`src/rtl/proc_pkg.sv`:
```
// rtl/proc_pkg.sv - shared widths, constants and fetch-entry type for the fetch front-end
package proc_pkg;

    localparam int XLEN    = 32;
    localparam int INST_W  = 32;
    localparam int PC_STEP = 4;
    localparam logic [XLEN-1:0] RESET_PC = 32'h0000_0000;

    typedef struct packed {
        logic [INST_W-1:0] inst;
        logic [XLEN-1:0]   pc;
    } fetch_entry_t;

endpackage

```
`src/rtl/fetch_unit_if.sv`:
```
// rtl/fetch_unit_if.sv - instruction memory, redirect and instruction handshake bundle
interface fetch_unit_if #(
    parameter int XLEN = 32
);

    logic            imem_req;
    logic [XLEN-1:0] imem_addr;
    logic [XLEN-1:0] imem_rdata;
    logic            redirect;
    logic [XLEN-1:0] redirect_pc;
    logic            inst_valid;
    logic [XLEN-1:0] inst;
    logic [XLEN-1:0] inst_pc;
    logic            inst_ready;
    logic [XLEN-1:0] pc_out;

    modport master (
        output imem_req, imem_addr, inst_valid, inst, inst_pc, pc_out,
        input  imem_rdata, redirect, redirect_pc, inst_ready
    );

    modport slave (
        input  imem_req, imem_addr, inst_valid, inst, inst_pc, pc_out,
        output imem_rdata, redirect, redirect_pc, inst_ready
    );

endinterface

```
`src/rtl/fetch_queue.sv`:
```
// rtl/fetch_queue.sv - synchronous FIFO with flush, holds fetched {inst, pc} entries
module fetch_queue #(
    parameter int WIDTH = 64,
    parameter int DEPTH = 4,
    localparam int PTR_W = (DEPTH > 1) ? $clog2(DEPTH) : 1,
    localparam int CNT_W = $clog2(DEPTH + 1)
) (
    input  logic             clk,
    input  logic             reset,
    input  logic             push,
    input  logic [WIDTH-1:0] din,
    input  logic             pop,
    input  logic             flush,
    output logic [WIDTH-1:0] dout,
    output logic [CNT_W-1:0] count,
    output logic             empty
);

    logic [WIDTH-1:0] mem [DEPTH];
    logic [PTR_W-1:0] rd_ptr;
    logic [PTR_W-1:0] wr_ptr;
    logic             push_ok;
    logic             pop_ok;

    function automatic logic [PTR_W-1:0] next_ptr(input logic [PTR_W-1:0] p);
        return (p == PTR_W'(DEPTH - 1)) ? '0 : p + PTR_W'(1);
    endfunction

    assign push_ok = push & (count != CNT_W'(DEPTH));
    assign pop_ok  = pop & (count != '0);
    assign dout    = mem[rd_ptr];
    assign empty   = (count == '0);

    always_ff @(posedge clk) begin
        if (push_ok && !flush) begin
            mem[wr_ptr] <= din;
        end
    end

    // Flush wins over a same-cycle push so nothing older survives a redirect.
    always_ff @(posedge clk or negedge reset) begin
        if (!reset) begin
            rd_ptr <= '0;
            wr_ptr <= '0;
            count  <= '0;
        end else if (flush) begin
            rd_ptr <= '0;
            wr_ptr <= '0;
            count  <= '0;
        end else begin
            if (push_ok) wr_ptr <= next_ptr(wr_ptr);
            if (pop_ok)  rd_ptr <= next_ptr(rd_ptr);
            case ({push_ok, pop_ok})
                2'b10:   count <= count + CNT_W'(1);
                2'b01:   count <= count - CNT_W'(1);
                default: count <= count;
            endcase
        end
    end

endmodule

```
`src/rtl/fetch_unit.sv`:
```
// rtl/fetch_unit.sv - PC, issue and drop control feeding a fetch queue toward decode
module fetch_unit #(
    parameter int              XLEN     = proc_pkg::XLEN,
    parameter logic [XLEN-1:0] RESET_PC = proc_pkg::RESET_PC,
    parameter int              DEPTH    = 4
) (
    input  logic         clk,
    input  logic         reset,
    fetch_unit_if.master bus
);

    import proc_pkg::*;

    localparam int CNT_W = $clog2(DEPTH + 1);

    logic [XLEN-1:0]   pc;
    logic [XLEN-1:0]   req_pc;
    logic              inflight;
    logic              drop;
    logic              issue;
    logic              push;
    logic              pop;
    logic              empty;
    logic [CNT_W-1:0]  count;
    logic [CNT_W:0]    occupancy;
    logic [2*XLEN-1:0] head;

    // Issue only looks at registered occupancy, so inst_ready never reaches imem_req.
    assign occupancy = {1'b0, count} + (CNT_W + 1)'(inflight);
    assign issue     = reset & ~bus.redirect & (occupancy < (CNT_W + 1)'(DEPTH));
    assign push      = inflight & ~drop;
    assign pop       = ~empty & bus.inst_ready;

    always_ff @(posedge clk or negedge reset) begin
        if (!reset) begin
            pc       <= RESET_PC;
            req_pc   <= RESET_PC;
            inflight <= 1'b0;
            drop     <= 1'b0;
        end else begin
            inflight <= issue;
            drop     <= bus.redirect & inflight;
            if (issue) req_pc <= pc;
            if (bus.redirect) begin
                pc <= {bus.redirect_pc[XLEN-1:2], 2'b00};
            end else if (issue) begin
                pc <= pc + XLEN'(PC_STEP);
            end
        end
    end

    fetch_queue #(
        .WIDTH (2 * XLEN),
        .DEPTH (DEPTH)
    ) u_queue (
        .clk   (clk),
        .reset (reset),
        .push  (push),
        .din   ({bus.imem_rdata, req_pc}),
        .pop   (pop),
        .flush (bus.redirect),
        .dout  (head),
        .count (count),
        .empty (empty)
    );

    assign bus.imem_req   = issue;
    assign bus.imem_addr  = pc;
    assign bus.inst_valid = ~empty;
    assign bus.inst       = empty ? '0 : head[2*XLEN-1:XLEN];
    assign bus.inst_pc    = empty ? '0 : head[XLEN-1:0];
    assign bus.pc_out     = pc;

endmodule

```
`src/flat_wrapper.sv`:
```
// flat-port wrapper written by rule: the top's interface ports become plain ports
module fetch_unit_flat import proc_pkg::*;
#(
    parameter int              XLEN     = proc_pkg::XLEN,
    parameter logic [XLEN-1:0] RESET_PC = proc_pkg::RESET_PC,
    parameter int              DEPTH    = 4
)
  (clk, reset, bus_imem_req, bus_imem_addr, bus_inst_valid, bus_inst, bus_inst_pc, bus_pc_out, bus_imem_rdata, bus_redirect, bus_redirect_pc, bus_inst_ready);
  fetch_unit_if #(.XLEN(XLEN)) bus_i ();
  input  logic clk;
  input  logic reset;
  output wire logic [$bits(bus_i.imem_req)-1:0] bus_imem_req;
  output wire logic [$bits(bus_i.imem_addr)-1:0] bus_imem_addr;
  output wire logic [$bits(bus_i.inst_valid)-1:0] bus_inst_valid;
  output wire logic [$bits(bus_i.inst)-1:0] bus_inst;
  output wire logic [$bits(bus_i.inst_pc)-1:0] bus_inst_pc;
  output wire logic [$bits(bus_i.pc_out)-1:0] bus_pc_out;
  input wire logic [$bits(bus_i.imem_rdata)-1:0] bus_imem_rdata;
  input wire logic [$bits(bus_i.redirect)-1:0] bus_redirect;
  input wire logic [$bits(bus_i.redirect_pc)-1:0] bus_redirect_pc;
  input wire logic [$bits(bus_i.inst_ready)-1:0] bus_inst_ready;
  assign bus_imem_req = bus_i.imem_req;
  assign bus_imem_addr = bus_i.imem_addr;
  assign bus_inst_valid = bus_i.inst_valid;
  assign bus_inst = bus_i.inst;
  assign bus_inst_pc = bus_i.inst_pc;
  assign bus_pc_out = bus_i.pc_out;
  assign bus_i.imem_rdata = bus_imem_rdata;
  assign bus_i.redirect = bus_redirect;
  assign bus_i.redirect_pc = bus_redirect_pc;
  assign bus_i.inst_ready = bus_inst_ready;
  fetch_unit #(.XLEN(XLEN), .RESET_PC(RESET_PC), .DEPTH(DEPTH)) u_core (.clk(clk), .reset(reset), .bus(bus_i));
endmodule
```
`config.mk`:
```
export PLATFORM = ihp-sg13g2
export DESIGN_NAME = fetch_unit_flat
export DESIGN_NICKNAME = d
export VERILOG_FILES = /design/src/rtl/proc_pkg.sv /design/src/rtl/fetch_unit_if.sv /design/src/rtl/fetch_queue.sv /design/src/rtl/fetch_unit.sv /design/src/flat_wrapper.sv
export SDC_FILE = /design/constraint.sdc
export NUM_CORES = 1
export LEC_CHECK = 0
export ABC_AREA = 1
export ABC_CLOCK_PERIOD_IN_PS = 5550
export BUFFER_PORTS_ARGS = -buffer_cell sg13g2_buf_2
export CORE_UTILIZATION = 63
export CTS_CLUSTER_DIAMETER = 40
export CTS_CLUSTER_SIZE = 7
export DETAILED_ROUTE_END_ITERATION = 8
export GPL_ROUTABILITY_DRIVEN = 0
export PLACE_DENSITY_LB_ADDON = 0.15
export RECOVER_POWER = 25
export SYNTH_ARGS = -nofsm -noshare
export SYNTH_HDL_FRONTEND = slang
export SYNTH_HIERARCHICAL = 1
export SYNTH_SLANG_ARGS = --single-unit
```
`constraint.sdc`:
```
create_clock -name clk -period 5.55 [get_ports clk]
set_input_delay 0.2775 -clock clk [delete_from_list [all_inputs] [get_ports clk]]
set_output_delay 0.2775 -clock clk [all_outputs]
set_load 0.03 [all_outputs]
```
# Yosys cells after proc, flatten, opt, wreduce, memory -nomap -nowiden
# Memories as Yosys holds them, arrays and structs flattened.
# Cells that the tools add are included.
# classes
n_addsub,6
mul,0
div_mod_pow,0
order_cmp,1
eq_ne,5
shift,0
n_mux,14
bitwise,10
n_reduce_logical,8
# op_table
op,count
2-to-1 mux 32 bit,4
"adder 32 x 3 -> 32 bit, second input constant",1
2-to-1 mux 2 bit,6
AND 1 bit,7
"== test 2 bit, second input constant",3
one-hot mux 3 bit (2 select lines),1
nonzero test 2 bit,3
nonzero test 3 bit,2
"adder 2 x 1 -> 2 bit, second input constant",2
adder 3 x 1 -> 4 bit,1
"less-than comparator 4 x 3 -> 1 bit, second input constant",1
"adder 3 x 1 -> 3 bit, second input constant",1
logical NOT 3 bit,1
2-to-1 mux 3 bit,1
"!= test 3 bit, second input constant",1
NOT 1 bit,3
"subtractor 3 x 1 -> 3 bit, second input constant",1
"== test 2 x 1 -> 1 bit, second input constant",1
2-to-1 mux 1 bit,2
logical AND 1 bit,1
logical NOT 1 bit,1
# totals
ff_bits,73
latch_bits,0
ramBits,256
romBits,0
inputBits,68
output_inout_bits,130
word_cells,52
mem_count,1
# memory_table
name,depth,width,rd,rd_clocked_by_memory_dff,write_ports,line_no,text
u_core.u_queue.mem,4,64,1,0,1,fetch_queue.sv:19,logic [WIDTH-1:0] mem [DEPTH];

# Depth between registers and ports, before layout
# Gate-level depths: netlist (run 1).
# depth
word_depth,7
depth_mapped,14
ltp_nobuf,14

# By module
# Netlist (run 1), hierarchy kept.
# by_module_without_submodules
mod,n_inst,cells_per_inst,area_per_inst_um2
fetch_queue,1,1312,22712.1
fetch_unit,1,414,6175.2

# Worst setup path after synthesis (run 1)
# No wires, ideal clock.
# synth_timing
kind,register -> register
startpoint,register u_core.pc[3] (netlist: u_core/bus.imem_addr[3])
endpoint,register u_core.pc[31] (netlist: u_core/bus.imem_addr[31])
setup_time_ns,0.126
t_arrival_ns,2.035
required_ns,5.424
path_slack_ns,3.389
stages_incl_launch_ff,14
path_buffers,0
synth_period_minus_slack_ns,2.161
cell_sequence,dfrbpq_1 -> nand3_1 -> nor3_2 -> nand4_1 -> nor3_2 -> nand4_1 -> nor3_2 -> nand4_1 -> nor3_2 -> nand4_1 -> nor3_2 -> nand3_1 -> nand2_1 -> nand3_1
# synth_between
elab_chain_cells,3
# synth_rtl
element,line_no,text
start: declaration,fetch_unit.sv:16,logic [XLEN-1:0] pc;
start signal: assignment,fetch_unit.sv:45,"pc <= {bus.redirect_pc[XLEN-1:2], 2'b00};"
start signal: assignment,fetch_unit.sv:47,pc <= pc + XLEN'(PC_STEP);
adder 32 x 3 -> 32 bit,fetch_unit.sv:47,
2-to-1 mux 32 bit,fetch_unit.sv:46,end else if (issue) begin
2-to-1 mux 32 bit,fetch_unit.sv:44,if (bus.redirect) begin
# No other way between the ends. The select of a mux whose other input is x is not followed.
# A chain may end at the register's enable or synchronous reset.

# Worst setup path after layout (run 1)
# layout_timing
startpoint,register u_core.pc[4] (netlist: u_core/bus.imem_addr[4])
endpoint,register u_core.pc[31] (netlist: u_core/bus.imem_addr[31])
# Same word-level chain as after synthesis.

==> implementation parameters, run 1 <==
Parameter                              Value

Synthesis
  Synth Warn #    5
  Dominant combinational cell family by area after synthesis    compound AO/OA/AOI/OAI gates
  Multiplexer area fraction after synthesis    0.5025%
  Number of storage elements in the synthesis netlist    325
  Compound-cell area share of the yosys netlist    ~17%
  Synth Cell Area    28890 um2
  XOR/XNOR Fraction of Synth Area    less than 1%
  Gate count of the mapped netlist    around 1.7k
  Syn avg cell area    approximately 17 um2
  Portion of the post-synthesis area used by sequential elements    about 55%
  Share of synthesized cell area in and, or, nand and nor gates    between 10% and 20%
  Netlist cell types    26

Run
  Max-cap violations    0

Final layout
  Most common cell after layout, fill and taps aside    sg13g2_nand2_1
  Commonest non-fill, non-tap cells in the layout    sg13g2_nand2_1, sg13g2_dfrbpq_1, sg13g2_o21ai_1
  Net count of the finished layout    2348
  Filler Cell Count    1889
  Core occupancy in the finished layout    78.00%
  Area growth syn-to-layout    22.07%
  Fraction of layout cells with a size suffix above 1    10.99%
  Number of diodes    0

STA
  Clock skew after layout    roughly 0.0053 ns
  Total count of max-transition violations in the final report    0
  Unrepaired setup endpoints after global routing    no
  Tcrit/Tclk final    48.24%
  Final critical delay including setup and external delays    roughly 2.7 ns
  Fin Setup TNS    0 ns
  Count of final setup violators    0
  Pins over their fanout limit    1
  Hold Fails Final Rpt    0
  Actual transition at the worst max-transition pin    0.2971 ns
  Worst slew slack as a fraction of its limit    88.15%
  Max Clock Freq    ~370 MHz

Clock network
  Clock tree root driver cell    sg13g2_buf_8
  Max H-tree Level    4
  TritonCTS clock tree    done
  CTS sink count    325
  Clock-pin slew reported for the worst setup and hold paths after clock tree synthesis    0.02 ns
  Buffer depth of the longest clock path    3
  Number of buffers inserted during clock tree synthesis    76
  Hold_buf cts    0
  Count of buffers added by post-CTS timing repair for setup    0
  Clock latency on the worst-skew pair    0.39 ns
  Post_cts resized    0

Pwr
  Static leakage power    869.2 nW
  Internal power component    about 0.0062 W
  Power share of the sequential group    49.0%
  Highest ir drop seen on vdd    0.003944 V
  Switching power summed over all nets    0.001574 W
  Power density over the cells    221.1 nW/um2
  Part of the total power dissipated in combinational logic    ~11%
  Switching Share    20.18%
  Clock share of power    roughly two fifths

Run status
  Run status    complete, but fails checks
  Violated checks    fanout limit

Die
  Horizontal extent of the die    249.1 um
  Top-level I/O count    198
  Tapcells inserted    0
  Die Footprint    62070 um2
  Number of core rows    56
  Area of the placeable core    45210 um2
  Effective utilization at floorplan    63.90%
  Height of the die    between 200 and 250 um

GRT
  First-pass GRT wire length    84340 um
  Maximum number of pins on one net before global-route repair    17
  Vias in the first global route    13.28k
  Global route overflow    0
  Number of antenna violations at the first check in global routing    0
  Tot GR Track Use    11.15%

Setup path
  Slowest stage cell on the critical path    sg13g2_nand4_1
  Dominant cell type by count on the critical path    sg13g2_nor3_2
  Crit path arrival time    between 2 and 3 ns
  Dominant delay contributor by cell family on the critical path    simple AND/OR/NAND/NOR gates
  Crit end category    register
  Number of buffer and inverter instances along the worst setup path    0
  Element type at the critical path start    register
  Required time reported for the critical path endpoint    5.81 ns
  Critical Path Max Stage Delay    roughly 0.30 ns
  Setup slack on the worst flop-to-flop path    between 2 and 3 ns
  Worst-path maximum fanout    5
  Kind of critical path    register to register
  Cell breakdown of the critical path    nand3_1, nor3_2, nand4_1, nor3_2, nand4_1, nor3_2, nand4_1, nor3_2, nand4_1, nor3_2, nand3_1, nand2_1, nand3_1

Place
  Number of buffers inserted by port buffering    roughly 190
  Half-perimeter wire length after detailed placement    between 30000 and 40000 um

Route
  Routed wire length    52960 um
  Post-route antenna net violation count    0
  Detailed-route via count    12.99k
  1st-pass router iterations    5
  Detailed router's first-iteration violation count    703
  Average detailed-routed wire length per instance    22.83 um
  Final routed DRC violation total    0
  Vias/cell    5.600

Worst hold path
  Min-delay worst type    primary input to register
==> stage by stage <==
stage	hold WS, ns	power, W	std cells	setup WS [ns]	instance area (um2)
after floorplan	0.2599	0.004423	1986	3.389	30780
after global placement	0.2731	0.004670	2202	3.096	31330
after detailed placement	0.2792	0.004710	2202	3.039	31330
after CTS	0.03216	0.007826	2320	2.918	35360
after global routing	0.03295	0.008043	2320	2.699	35270
final	0.06094	0.007798	2320	2.873	35270
==> registers in the layout, summed over array words and instances (netlist names) <==
signal and flops:
u_core/bus.imem_addr 30, u_core/u_queue/rd_ptr 2, u_core/inflight 1, u_core/u_queue/count 3
u_core/u_queue/mem 256, u_core/u_queue/wr_ptr 2, u_core/req_pc 30, u_core/drop 1
==> worst min-delay path: stages <==
cell and delay [ns]:
sg13g2_buf_2 0.06, sg13g2_inv_1 0.03, sg13g2_a21oi_1 0.05
==> Yosys cell counts <==
library cell,n,area [um2]
sg13g2_buf_16,19,861.8
sg13g2_nor2b_1,69,626.0
sg13g2_buf_1,87,631.4
sg13g2_nand2b_1,1,9.072
sg13g2_nand3b_1,2,25.40
sg13g2_a21o_1,1,12.70
sg13g2_nand4_1,11,119.8
sg13g2_nor3_2,10,163.3
sg13g2_nand3_1,24,217.7
sg13g2_nor3_1,2,18.14
sg13g2_xnor2_1,13,188.7
sg13g2_tielo,1,7.258
sg13g2_a21oi_1,134,1216
sg13g2_nor2_2,1,10.89
sg13g2_dfrbpq_1,325,15920
sg13g2_o21ai_1,299,2713
sg13g2_inv_1,105,571.5
sg13g2_tiehi,1,7.258
sg13g2_a21oi_2,1,14.52
sg13g2_mux2_1,8,145.2
sg13g2_buf_8,35,825.6
sg13g2_nor2_1,8,58.06
sg13g2_buf_4,6,87.09
sg13g2_nand2_1,459,3331
sg13g2_a22oi_1,91,987.2
sg13g2_buf_2,13,117.9
==> power groups by stage <==
stage | Clock [W] | Sequential [W] | Combinational, W
final | 0.00310 | 0.00382 | 0.000876
after global routing | 0.00322 | 0.00385 | 0.000975
after CTS | 0.00312 | 0.00382 | 0.000886
after detailed placement | 0 | 0.00384 | 0.000872
after global placement | 0 | 0.00382 | 0.000845
after floorplan | 0 | 0.00381 | 0.000610
==> kinds of logic (layout without fill, tap and decap cells) <==
logic type,after synthesis,count (layout)
compound gates,526,526
flops,325,325
buf+inv,265,599
other cells,2,262
simple gates,587,587
mux,8,8
xor+xnor,13,13
==> path summary, 6_finish.rpt <==
kind                                    startpoint                        to  cells after the start
hold reg to reg                  u_core/req_pc[21]         u_core/req_pc[21]                      2
setup / recovery           u_core/bus.imem_addr[4]  u_core/bus.imem_addr[31]                     13
hold / removal                  bus_redirect_pc[2]   u_core/bus.imem_addr[2]                      3
min in group asynchronous                    reset           u_core/inflight                      1
setup reg to reg           u_core/bus.imem_addr[4]  u_core/bus.imem_addr[31]                     13
max in group asynchronous                    reset  u_core/bus.imem_addr[31]                      5
==> per-layer routing <==
metal | GRT usage [%] | vias up | wire, um
Metal1 | - | 6875 | -
Metal2 | 27.99 | 5817 | 27960
Metal3 | 17.31 | 294 | 23060
Metal4 | 0.4208 | 6 | 1917
Metal5 | 0 | - | 15
==> layout make-up <==
| cell class | count | area (um2) | share of cell area, % |
|---|---|---|---|
| Tie cell | 262 | 1901 | 5.392 |
| Clock inverter | 30 | 196.0 | 0.5556 |
| Inverter | 105 | 571.5 | 1.621 |
| Sequential cell | 325 | 15920 | 45.15 |
| Clock buffer | 88 | 3839 | 10.89 |
| Timing Repair Buffer | 376 | 2983 | 8.458 |
| Multi-Input combinational cell | 1134 | 9854 | 27.94 |
Power figures use the tool's default switching activity.
==> run 2: changes to the inputs <==
ABC_CLOCK_PERIOD_IN_PS = 2500   (was 5550)
CORE_UTILIZATION = 58   (was 63)
clock period = 2.5 ns   (was 5.55 ns; I/O delays follow)
==> run 2 against run 1 <==
The run still ends with fanout limit unresolved; sequential share of layout area fell by 1.6 points; sequential power rose by 120%; worst hold slack better by 0.035 ns; power rose by 120%; critical path type unchanged; die area increased by 7.4%; worst setup slack worse by 2.7 ns; clock power increased by 130%; register-to-register slack got worse by 2.7 ns; largest cell class unchanged; global-route usage is 0.39 points lower; combinational power grew 130%; flip-flop and latch count stayed put; critical path depth up 2.
==> implementation parameters, run 2 (synthesis results as in run 1) <==
Parameter                              Value

GRT
  Global route overflow    0 (unchanged)
  First-pass GRT wire length    87220 um (was 84340 um)
  Tot GR Track Use    10.76% (was 11.15%)
  Number of antenna violations at the first check in global routing    0 (unchanged)
  Vias in the first global route    13.65k (was 13.28k)
  Maximum number of pins on one net before global-route repair    17 (unchanged)

STA
  Hold Fails Final Rpt    0 (unchanged)
  Unrepaired setup endpoints after global routing    yes (was no)
  Final critical delay including setup and external delays    2.365 ns (was 2.677 ns)
  Worst slew slack as a fraction of its limit    83.57% (was 88.15%)
  Pins over their fanout limit    1 (unchanged)
  Tcrit/Tclk final    94.59% (was 48.24%)
  Count of final setup violators    0 (unchanged)
  Clock skew after layout    0.004433 ns (was 0.005301 ns)
  Actual transition at the worst max-transition pin    0.4121 ns (was 0.2971 ns)
  Max Clock Freq    422.9 MHz (was 373.5 MHz)
  Total count of max-transition violations in the final report    0 (unchanged)
  Fin Setup TNS    0 ns (unchanged)

Setup path
  Crit path arrival time    2.62 ns (was 2.94 ns)
  Element type at the critical path start    register (unchanged)
  Register-to-Register Path Depth    15 (was 13)
  Critical Path Max Stage Delay    0.25 ns (was 0.30 ns)
  Crit end category    register (unchanged)
  Required time reported for the critical path endpoint    2.76 ns (was 5.81 ns)
  Dominant cell type by count on the critical path    sg13g2_nor3_2 (unchanged)
  Cell breakdown of the critical path    nand3_1, nor3_2, nand4_1, buf_2, nor3_2, nand4_1, nor3_2, nand4_1, nor3_2, nand4_1, buf_2, nor3_2, nand3_1, nand2_1, nand3_1 (was nand3_1, nor3_2, nand4_1, nor3_2, nand4_1, nor3_2, nand4_1, nor3_2, nand4_1, nor3_2, nand3_1, nand2_1, nand3_1)
  Kind of critical path    register to register (unchanged)
  Slowest stage cell on the critical path    sg13g2_nand4_1 (unchanged)
  Worst-path maximum fanout    6 (was 5)

Route
  Routed wire length    55220 um (was 52960 um)
  Metal4 wirelength from detailed routing    1679 um (was 1917 um)
  Vias/cell    5.579 (was 5.600)
  Metal3 WL    24280 um (was 23060 um)
  Post-route antenna net violation count    0 (unchanged)
  Average detailed-routed wire length per instance    22.94 um (was 22.83 um)
  Final routed DRC violation total    0 (unchanged)
  Detailed-route via count    13.43k (was 12.99k)
  Detailed router's first-iteration violation count    740 (was 703)
  1st-pass router iterations    5 (unchanged)
  Total routed wire length on the Metal2 layer    29240 um (was 27960 um)

Final layout
  Sequential cell area in the final layout    15920 um2 (unchanged)
  Register bank with the most flops    u_core/u_queue/mem (unchanged)
  Core occupancy in the finished layout    74.83% (was 78.00%)
  Commonest non-fill, non-tap cells in the layout    sg13g2_nand2_1, sg13g2_dfrbpq_1, sg13g2_o21ai_1 (unchanged)
  Flip-flop count of the largest register, all copies and words added    256 (unchanged)
  Fraction of layout cells with a size suffix above 1    11.88% (was 10.99%)
  Net count of the finished layout    2432 (was 2348)
  Post-route cell area    36540 um2 (was 35270 um2)
  Number of diodes    0 (unchanged)
  Layout Cells excl Fill    2407 (was 2320)
  Filler Cell Count    2143 (was 1889)
  Most common cell after layout, fill and taps aside    sg13g2_nand2_1 (unchanged)
  Total area of multi-input combinational cells    9863 um2 (was 9854 um2)
  Area growth syn-to-layout    26.48% (was 22.07%)

Die
  Die Footprint    66660 um2 (was 62070 um2)
  Number of core rows    58 (was 56)
  Height of the die    258.2 um (was 249.1 um)
  Horizontal extent of the die    258.2 um (was 249.1 um)
  Effective utilization at floorplan    59.17% (was 63.90%)
  Top-level I/O count    198 (unchanged)
  Tapcells inserted    0 (unchanged)
  Area of the placeable core    48830 um2 (was 45210 um2)

Pwr
  Clock share of power    39.9% (was 39.8%)
  Part of the total power dissipated in combinational logic    11.5% (was 11.2%)
  Highest ir drop seen on vdd    0.01413 V (was 0.003944 V)
  Power share of the sequential group    48.5% (was 49.0%)
  Switching power summed over all nets    0.003562 W (was 0.001574 W)
  Power density over the cells    478.6 nW/um2 (was 221.1 nW/um2)
  Switching Share    20.37% (was 20.18%)
  Static leakage power    1036 nW (was 869.2 nW)
  Total power    0.01749 W (was 0.007798 W)
  Internal power component    0.01392 W (was 0.006223 W)

Run status
  Violated checks    fanout limit (unchanged)
  Run status    complete, but fails checks (unchanged)

Clock network
  CTS sink count    325 (unchanged)
  Max H-tree Level    4 (unchanged)
  Buffer depth of the longest clock path    3 (unchanged)
  Clock tree root driver cell    sg13g2_buf_8 (unchanged)
  Clock latency on the worst-skew pair    0.39 ns (about the same)
  Clock-pin slew reported for the worst setup and hold paths after clock tree synthesis    0.02 ns (about the same)
  Number of buffers inserted during clock tree synthesis    81 (was 76)
  TritonCTS clock tree    done (unchanged)

Place
  Placed Instance Area    31410 um2 (was 31330 um2)
  Half-perimeter wire length after detailed placement    39630 um (was 39330 um)
  Number of placed instances, taps included    2212 (was 2202)
  Number of buffers inserted by port buffering    191 (unchanged)

Worst hold path
  Hold path cells    3 (unchanged)
  Min-delay worst type    primary input to register (unchanged)

Run
  Max-cap violations    0 (unchanged)
==> run 2: cell types whose count changed in the layout (fill, tap and decap cells not counted), sizes merged <==
cell / previous run / this run
dlygate4sd3: 0 / 63
inv: 135 / 141
buf: 464 / 482
==> run 2: per-layer routing <==
metal / vias to the layer above / GRT usage, % / part of all wire, %
Metal1: 7066 / - / -
Metal5: - / 0 / 0.033
Metal4: 2 / 0.1814 / 3.0
Metal3: 289 / 17.08 / 44
Metal2: 6071 / 26.72 / 53
==> run 2: path summary, 6_finish.rpt <==
check | end | from | slack (ns)
min reg2reg | u_core/req_pc[14] | u_core/req_pc[14] | 0.29
min in group asynchronous | u_core/bus.imem_addr[5] | reset | 0.49
max | u_core/bus.imem_addr[31] | u_core/bus.imem_addr[3] | 0.14
min | u_core/u_queue/wr_ptr[0] | bus_redirect | 0.1
max reg2reg | u_core/bus.imem_addr[31] | u_core/bus.imem_addr[3] | 0.14
max in group asynchronous | u_core/req_pc[27] | reset | 1.11
==> run 2: cell type report <==
class / instances / area share (%)
tie cells: 262 / 5.204
clock inverters: 36 / 0.6753
multi-input cells: 1134 / 26.99
repair buffers: 455 / 11.42
flip-flops and latches: 325 / 43.57
clock buffers: 90 / 10.58
inverters: 105 / 1.564
==> run 2: worst max-delay path, delay by kind of cell, from the launching register on <==
kind	cells	cell delay (ns)
buf+inv	2	0.24
simple gates	13	1.76
flops	1	0.24
==> run 2: power groups by stage <==
stage,sequential [W],clock (W),combinational (W)
after global routing,0.00855,0.00725,0.00223
after detailed placement,0.00853,0,0.00194
final,0.00849,0.00698,0.00202
after global placement,0.00850,0,0.00190
after CTS,0.00849,0.00702,0.00203
after floorplan,0.00847,0,0.00135
==> run 2: timing repair <==
action	4_1_cts	5_1_grt
hold endpoints to repair	150	0
hold buffers	63	0
setup buffers	0	6
gates resized for setup	0	1
setup endpoints to repair	0	5
==> run 2: per-stage QoR <==
step           setup WS, ns  hold WS [ns]
3_5_place_dp        0.07785        0.2811
2_1_floorplan        0.3391        0.2220
3_3_place_gp         0.1616        0.2775
5_1_grt            -0.02704       0.06475
4_1_cts             0.05280       0.06726
6_report             0.1352       0.09555
==> run 3: changes to the inputs <==
ABC_CLOCK_PERIOD_IN_PS = 1900   (was 2500)
CORE_UTILIZATION = 53   (was 58)
clock period = 1.9 ns   (was 2.5 ns; I/O delays follow)
==> run 3 against run 2 <==
The flow finishes with violations (fanout limit, setup timing); fmax is 20% higher; sequential share of layout area is 0.35 points lower; via count is 0.81% lower; design area is 0.87% higher; power is 31% higher; worst hold slack worse by 0.034 ns; core utilization is 6.2 points lower; worst setup slack worse by 0.20 ns.
==> implementation parameters, run 3 (synthesis results as in run 1) <==
Parameter                              Value

Pwr
  Internal power component    0.01833 W (was 0.01392 W)
  Power density over the cells    622.3 nW/um2 (was 478.6 nW/um2)
  Highest ir drop seen on vdd    0.01244 V (was 0.01413 V)
  Switching power summed over all nets    0.004610 W (was 0.003562 W)
  Clock share of power    39.8% (was 39.9%)
  Power share of the sequential group    48.5% (about the same)
  Switching Share    20.10% (was 20.37%)
  Part of the total power dissipated in combinational logic    11.7% (was 11.5%)
  Static leakage power    1312 nW (was 1036 nW)

Run
  Max-cap violations    0 (unchanged)

GRT
  Number of antenna violations at the first check in global routing    0 (unchanged)
  Maximum number of pins on one net before global-route repair    17 (unchanged)
  First-pass GRT wire length    87260 um (was 87220 um)
  Global route overflow    0 (unchanged)
  Vias in the first global route    13.82k (was 13.65k)
  Tot GR Track Use    9.825% (was 10.76%)

Die
  Tapcells inserted    0 (unchanged)
  Number of core rows    61 (was 58)
  Top-level I/O count    198 (unchanged)
  Die Footprint    72080 um2 (was 66660 um2)
  Horizontal extent of the die    268.5 um (was 258.2 um)
  Height of the die    268.5 um (was 258.2 um)
  Effective utilization at floorplan    53.82% (was 59.17%)
  Area of the placeable core    53680 um2 (was 48830 um2)

Final layout
  Register bank with the most flops    u_core/u_queue/mem (unchanged)
  Flip-flop count of the largest register, all copies and words added    256 (unchanged)
  Sequential cell area in the final layout    15930 um2 (was 15920 um2)
  Most common cell after layout, fill and taps aside    sg13g2_nand2_1 (unchanged)
  Area growth syn-to-layout    27.58% (was 26.48%)
  Core occupancy in the finished layout    68.67% (was 74.83%)
  Post-route cell area    36860 um2 (was 36540 um2)
  Filler Cell Count    2559 (was 2143)
  Number of diodes    0 (unchanged)
  Commonest non-fill, non-tap cells in the layout    sg13g2_nand2_1, sg13g2_dfrbpq_1, sg13g2_o21ai_1 (unchanged)
  Net count of the finished layout    2474 (was 2432)
  Total area of multi-input combinational cells    9861 um2 (was 9863 um2)
  Fraction of layout cells with a size suffix above 1    11.78% (was 11.88%)

STA
  Unrepaired setup endpoints after global routing    yes (unchanged)
  Final worst-path setup slack    -0.06510 ns (was 0.1352 ns)
  Actual transition at the worst max-transition pin    0.4517 ns (was 0.4121 ns)
  Max Clock Freq    508.9 MHz (was 422.9 MHz)
  Count of final setup violators    6 (was 0)
  Final critical delay including setup and external delays    1.965 ns (was 2.365 ns)
  Clock skew after layout    0.007720 ns (was 0.004433 ns)
  Worst slew slack as a fraction of its limit    81.99% (was 83.57%)
  Tcrit/Tclk final    103.4% (was 94.59%)
  Hold Fails Final Rpt    0 (unchanged)
  Total count of max-transition violations in the final report    0 (unchanged)
  Worst hold slack    0.06156 ns (was 0.09555 ns)
  Pins over their fanout limit    1 (unchanged)

Clock network
  Buffer depth of the longest clock path    3 (unchanged)
  Clock latency on the worst-skew pair    0.39 ns (about the same)
  TritonCTS clock tree    done (unchanged)
  Clock tree root driver cell    sg13g2_buf_8 (unchanged)
  Max H-tree Level    4 (unchanged)
  Clock-pin slew reported for the worst setup and hold paths after clock tree synthesis    0.02 ns (about the same)
  CTS sink count    325 (unchanged)
  Number of buffers inserted during clock tree synthesis    81 (unchanged)

Setup path
  Worst-path maximum fanout    4 (was 6)
  Element type at the critical path start    register (unchanged)
  Kind of critical path    register to register (unchanged)
  RR Endpoint    u_core/bus.imem_addr[29] (was u_core/bus.imem_addr[31])
  Crit end category    register (unchanged)
  Number of buffer and inverter instances along the worst setup path    1 (was 2)
  Critical Path Max Stage Delay    0.20 ns (was 0.25 ns)
  Setup slack on the worst flop-to-flop path    -0.07 ns (was 0.14 ns)
  Required time reported for the critical path endpoint    2.17 ns (was 2.76 ns)
  Reg-to-reg critical path startpoint    u_core/bus.imem_addr[3] (unchanged)
  Cell breakdown of the critical path    nand2_2, nor3_2, nand4_1, nor3_2, nand4_1, nor3_2, nand4_1, nor3_2, nand4_1, nor3_2, buf_1, nand4_1, nand3_1, nand2_1 (was nand3_1, nor3_2, nand4_1, buf_2, nor3_2, nand4_1, nor3_2, nand4_1, nor3_2, nand4_1, buf_2, nor3_2, nand3_1, nand2_1, nand3_1)
  Dominant delay contributor by cell family on the critical path    simple AND/OR/NAND/NOR gates (unchanged)
  Crit path arrival time    2.24 ns (was 2.62 ns)
  Slowest stage cell on the critical path    sg13g2_dfrbpq_2 (was sg13g2_nand4_1)
  Register-to-Register Path Depth    14 (was 15)

Route
  1st-pass router iterations    6 (was 5)
  Final routed DRC violation total    0 (unchanged)
  Post-route antenna net violation count    0 (unchanged)
  Vias/cell    5.450 (was 5.579)
  Average detailed-routed wire length per instance    22.40 um (was 22.94 um)
  Routed wire length    54750 um (was 55220 um)
  Detailed-route via count    13.32k (was 13.43k)
  Detailed router's first-iteration violation count    632 (was 740)

Place
  Number of buffers inserted by port buffering    191 (unchanged)
  Placement-stage worst setup slack    -0.09183 ns (was 0.07785 ns)
  Half-perimeter wire length after detailed placement    40500 um (was 39630 um)
  Placed Instance Area    31760 um2 (was 31410 um2)

Worst hold path
  Hold path cells    4 (was 3)
  Origin of the worst min-delay path    bus_inst_ready (was bus_redirect)
  Worst-case hold path end point    u_core/u_queue/rd_ptr[1] (was u_core/u_queue/wr_ptr[0])
  Min-delay worst type    primary input to register (unchanged)

Run status
  Violated checks    fanout limit, setup timing (was fanout limit)
  Run status    complete, but fails checks (unchanged)
==> run 3: worst register-to-register path, stage delays in order, from the launching register on <==
cell	delay, ns
sg13g2_dfrbpq_2	0.20
sg13g2_nand2_2	0.06
sg13g2_nor3_2	0.09
sg13g2_nand4_1	0.17
sg13g2_nor3_2	0.12
sg13g2_nand4_1	0.18
sg13g2_nor3_2	0.11
sg13g2_nand4_1	0.15
sg13g2_nor3_2	0.13
sg13g2_nand4_1	0.16
sg13g2_nor3_2	0.17
sg13g2_buf_1	0.11
sg13g2_nand4_1	0.09
sg13g2_nand3_1	0.07
sg13g2_nand2_1	0.05
==> run 3: timing repair <==
item                       4_1_cts  5_1_grt
pin swaps                        3        2
setup buffers                    8        1
hold buffers                    63        0
hold endpoints to repair       159        0
gates resized for setup          5       13
setup endpoints to repair       18       39
==> run 3: layer usage <==
metal | wire length (um) | GRT usage [%] | up-vias
Metal4 | 1068 | 0 | 3
Metal5 | 7 | 0 | -
Metal1 | - | - | 7134
Metal3 | 24630 | 16.03 | 203
Metal2 | 29050 | 24.04 | 5979
==> run 3: how the worst max path moves through the flow <==
| stage | startpoint | to | slack, ns | depth (start not counted) |
|---|---|---|---|---|
| CTS | u_core/bus.imem_addr[3] | u_core/bus.imem_addr[29] | -0.06 | 14 |
| floorplan | u_core/bus.imem_addr[4] | u_core/bus.imem_addr[31] | -0.21 | 13 |
| global route | u_core/bus.imem_addr[3] | u_core/bus.imem_addr[31] | -0.27 | 13 |
| global placement | u_core/bus.imem_addr[4] | u_core/bus.imem_addr[31] | -0.04 | 13 |
| detailed placement | u_core/bus.imem_addr[5] | u_core/bus.imem_addr[30] | -0.09 | 13 |
| finish | u_core/bus.imem_addr[3] | u_core/bus.imem_addr[29] | -0.07 | 14 |
==> run 3: cell type report <==
cell class,instances,share of cell area [%]
tie,262,5.159
sequential,325,43.22
clock buffer,89,10.48
timing repair buffer,497,12.24
clock inverter,32,0.5759
multi-input combinational,1134,26.75
inverter,105,1.565
==> run 3: through the flow <==
stage / power (W) / instances / setup TNS [ns]
2_1_floorplan: 0.01292 / 1986 / -0.9860
3_3_place_gp: 0.01374 / 2251 / -0.07182
5_1_grt: 0.02369 / 2444 / -1.762
6_report: 0.02294 / 2444 / -0.2288
3_5_place_dp: 0.01381 / 2251 / -0.4188
4_1_cts: 0.02305 / 2443 / -0.2849
==> run 3: power by group through the flow <==
| stage | Clock, W | Sequential [W] | Combinational, W |
|---|---|---|---|
| after global placement | 0 | 0.0112 | 0.00256 |
| after global routing | 0.00948 | 0.0112 | 0.00298 |
| after floorplan | 0 | 0.0111 | 0.00178 |
| after CTS | 0.00919 | 0.0111 | 0.00272 |
| after detailed placement | 0 | 0.0112 | 0.00261 |
| final | 0.00912 | 0.0111 | 0.00268 |
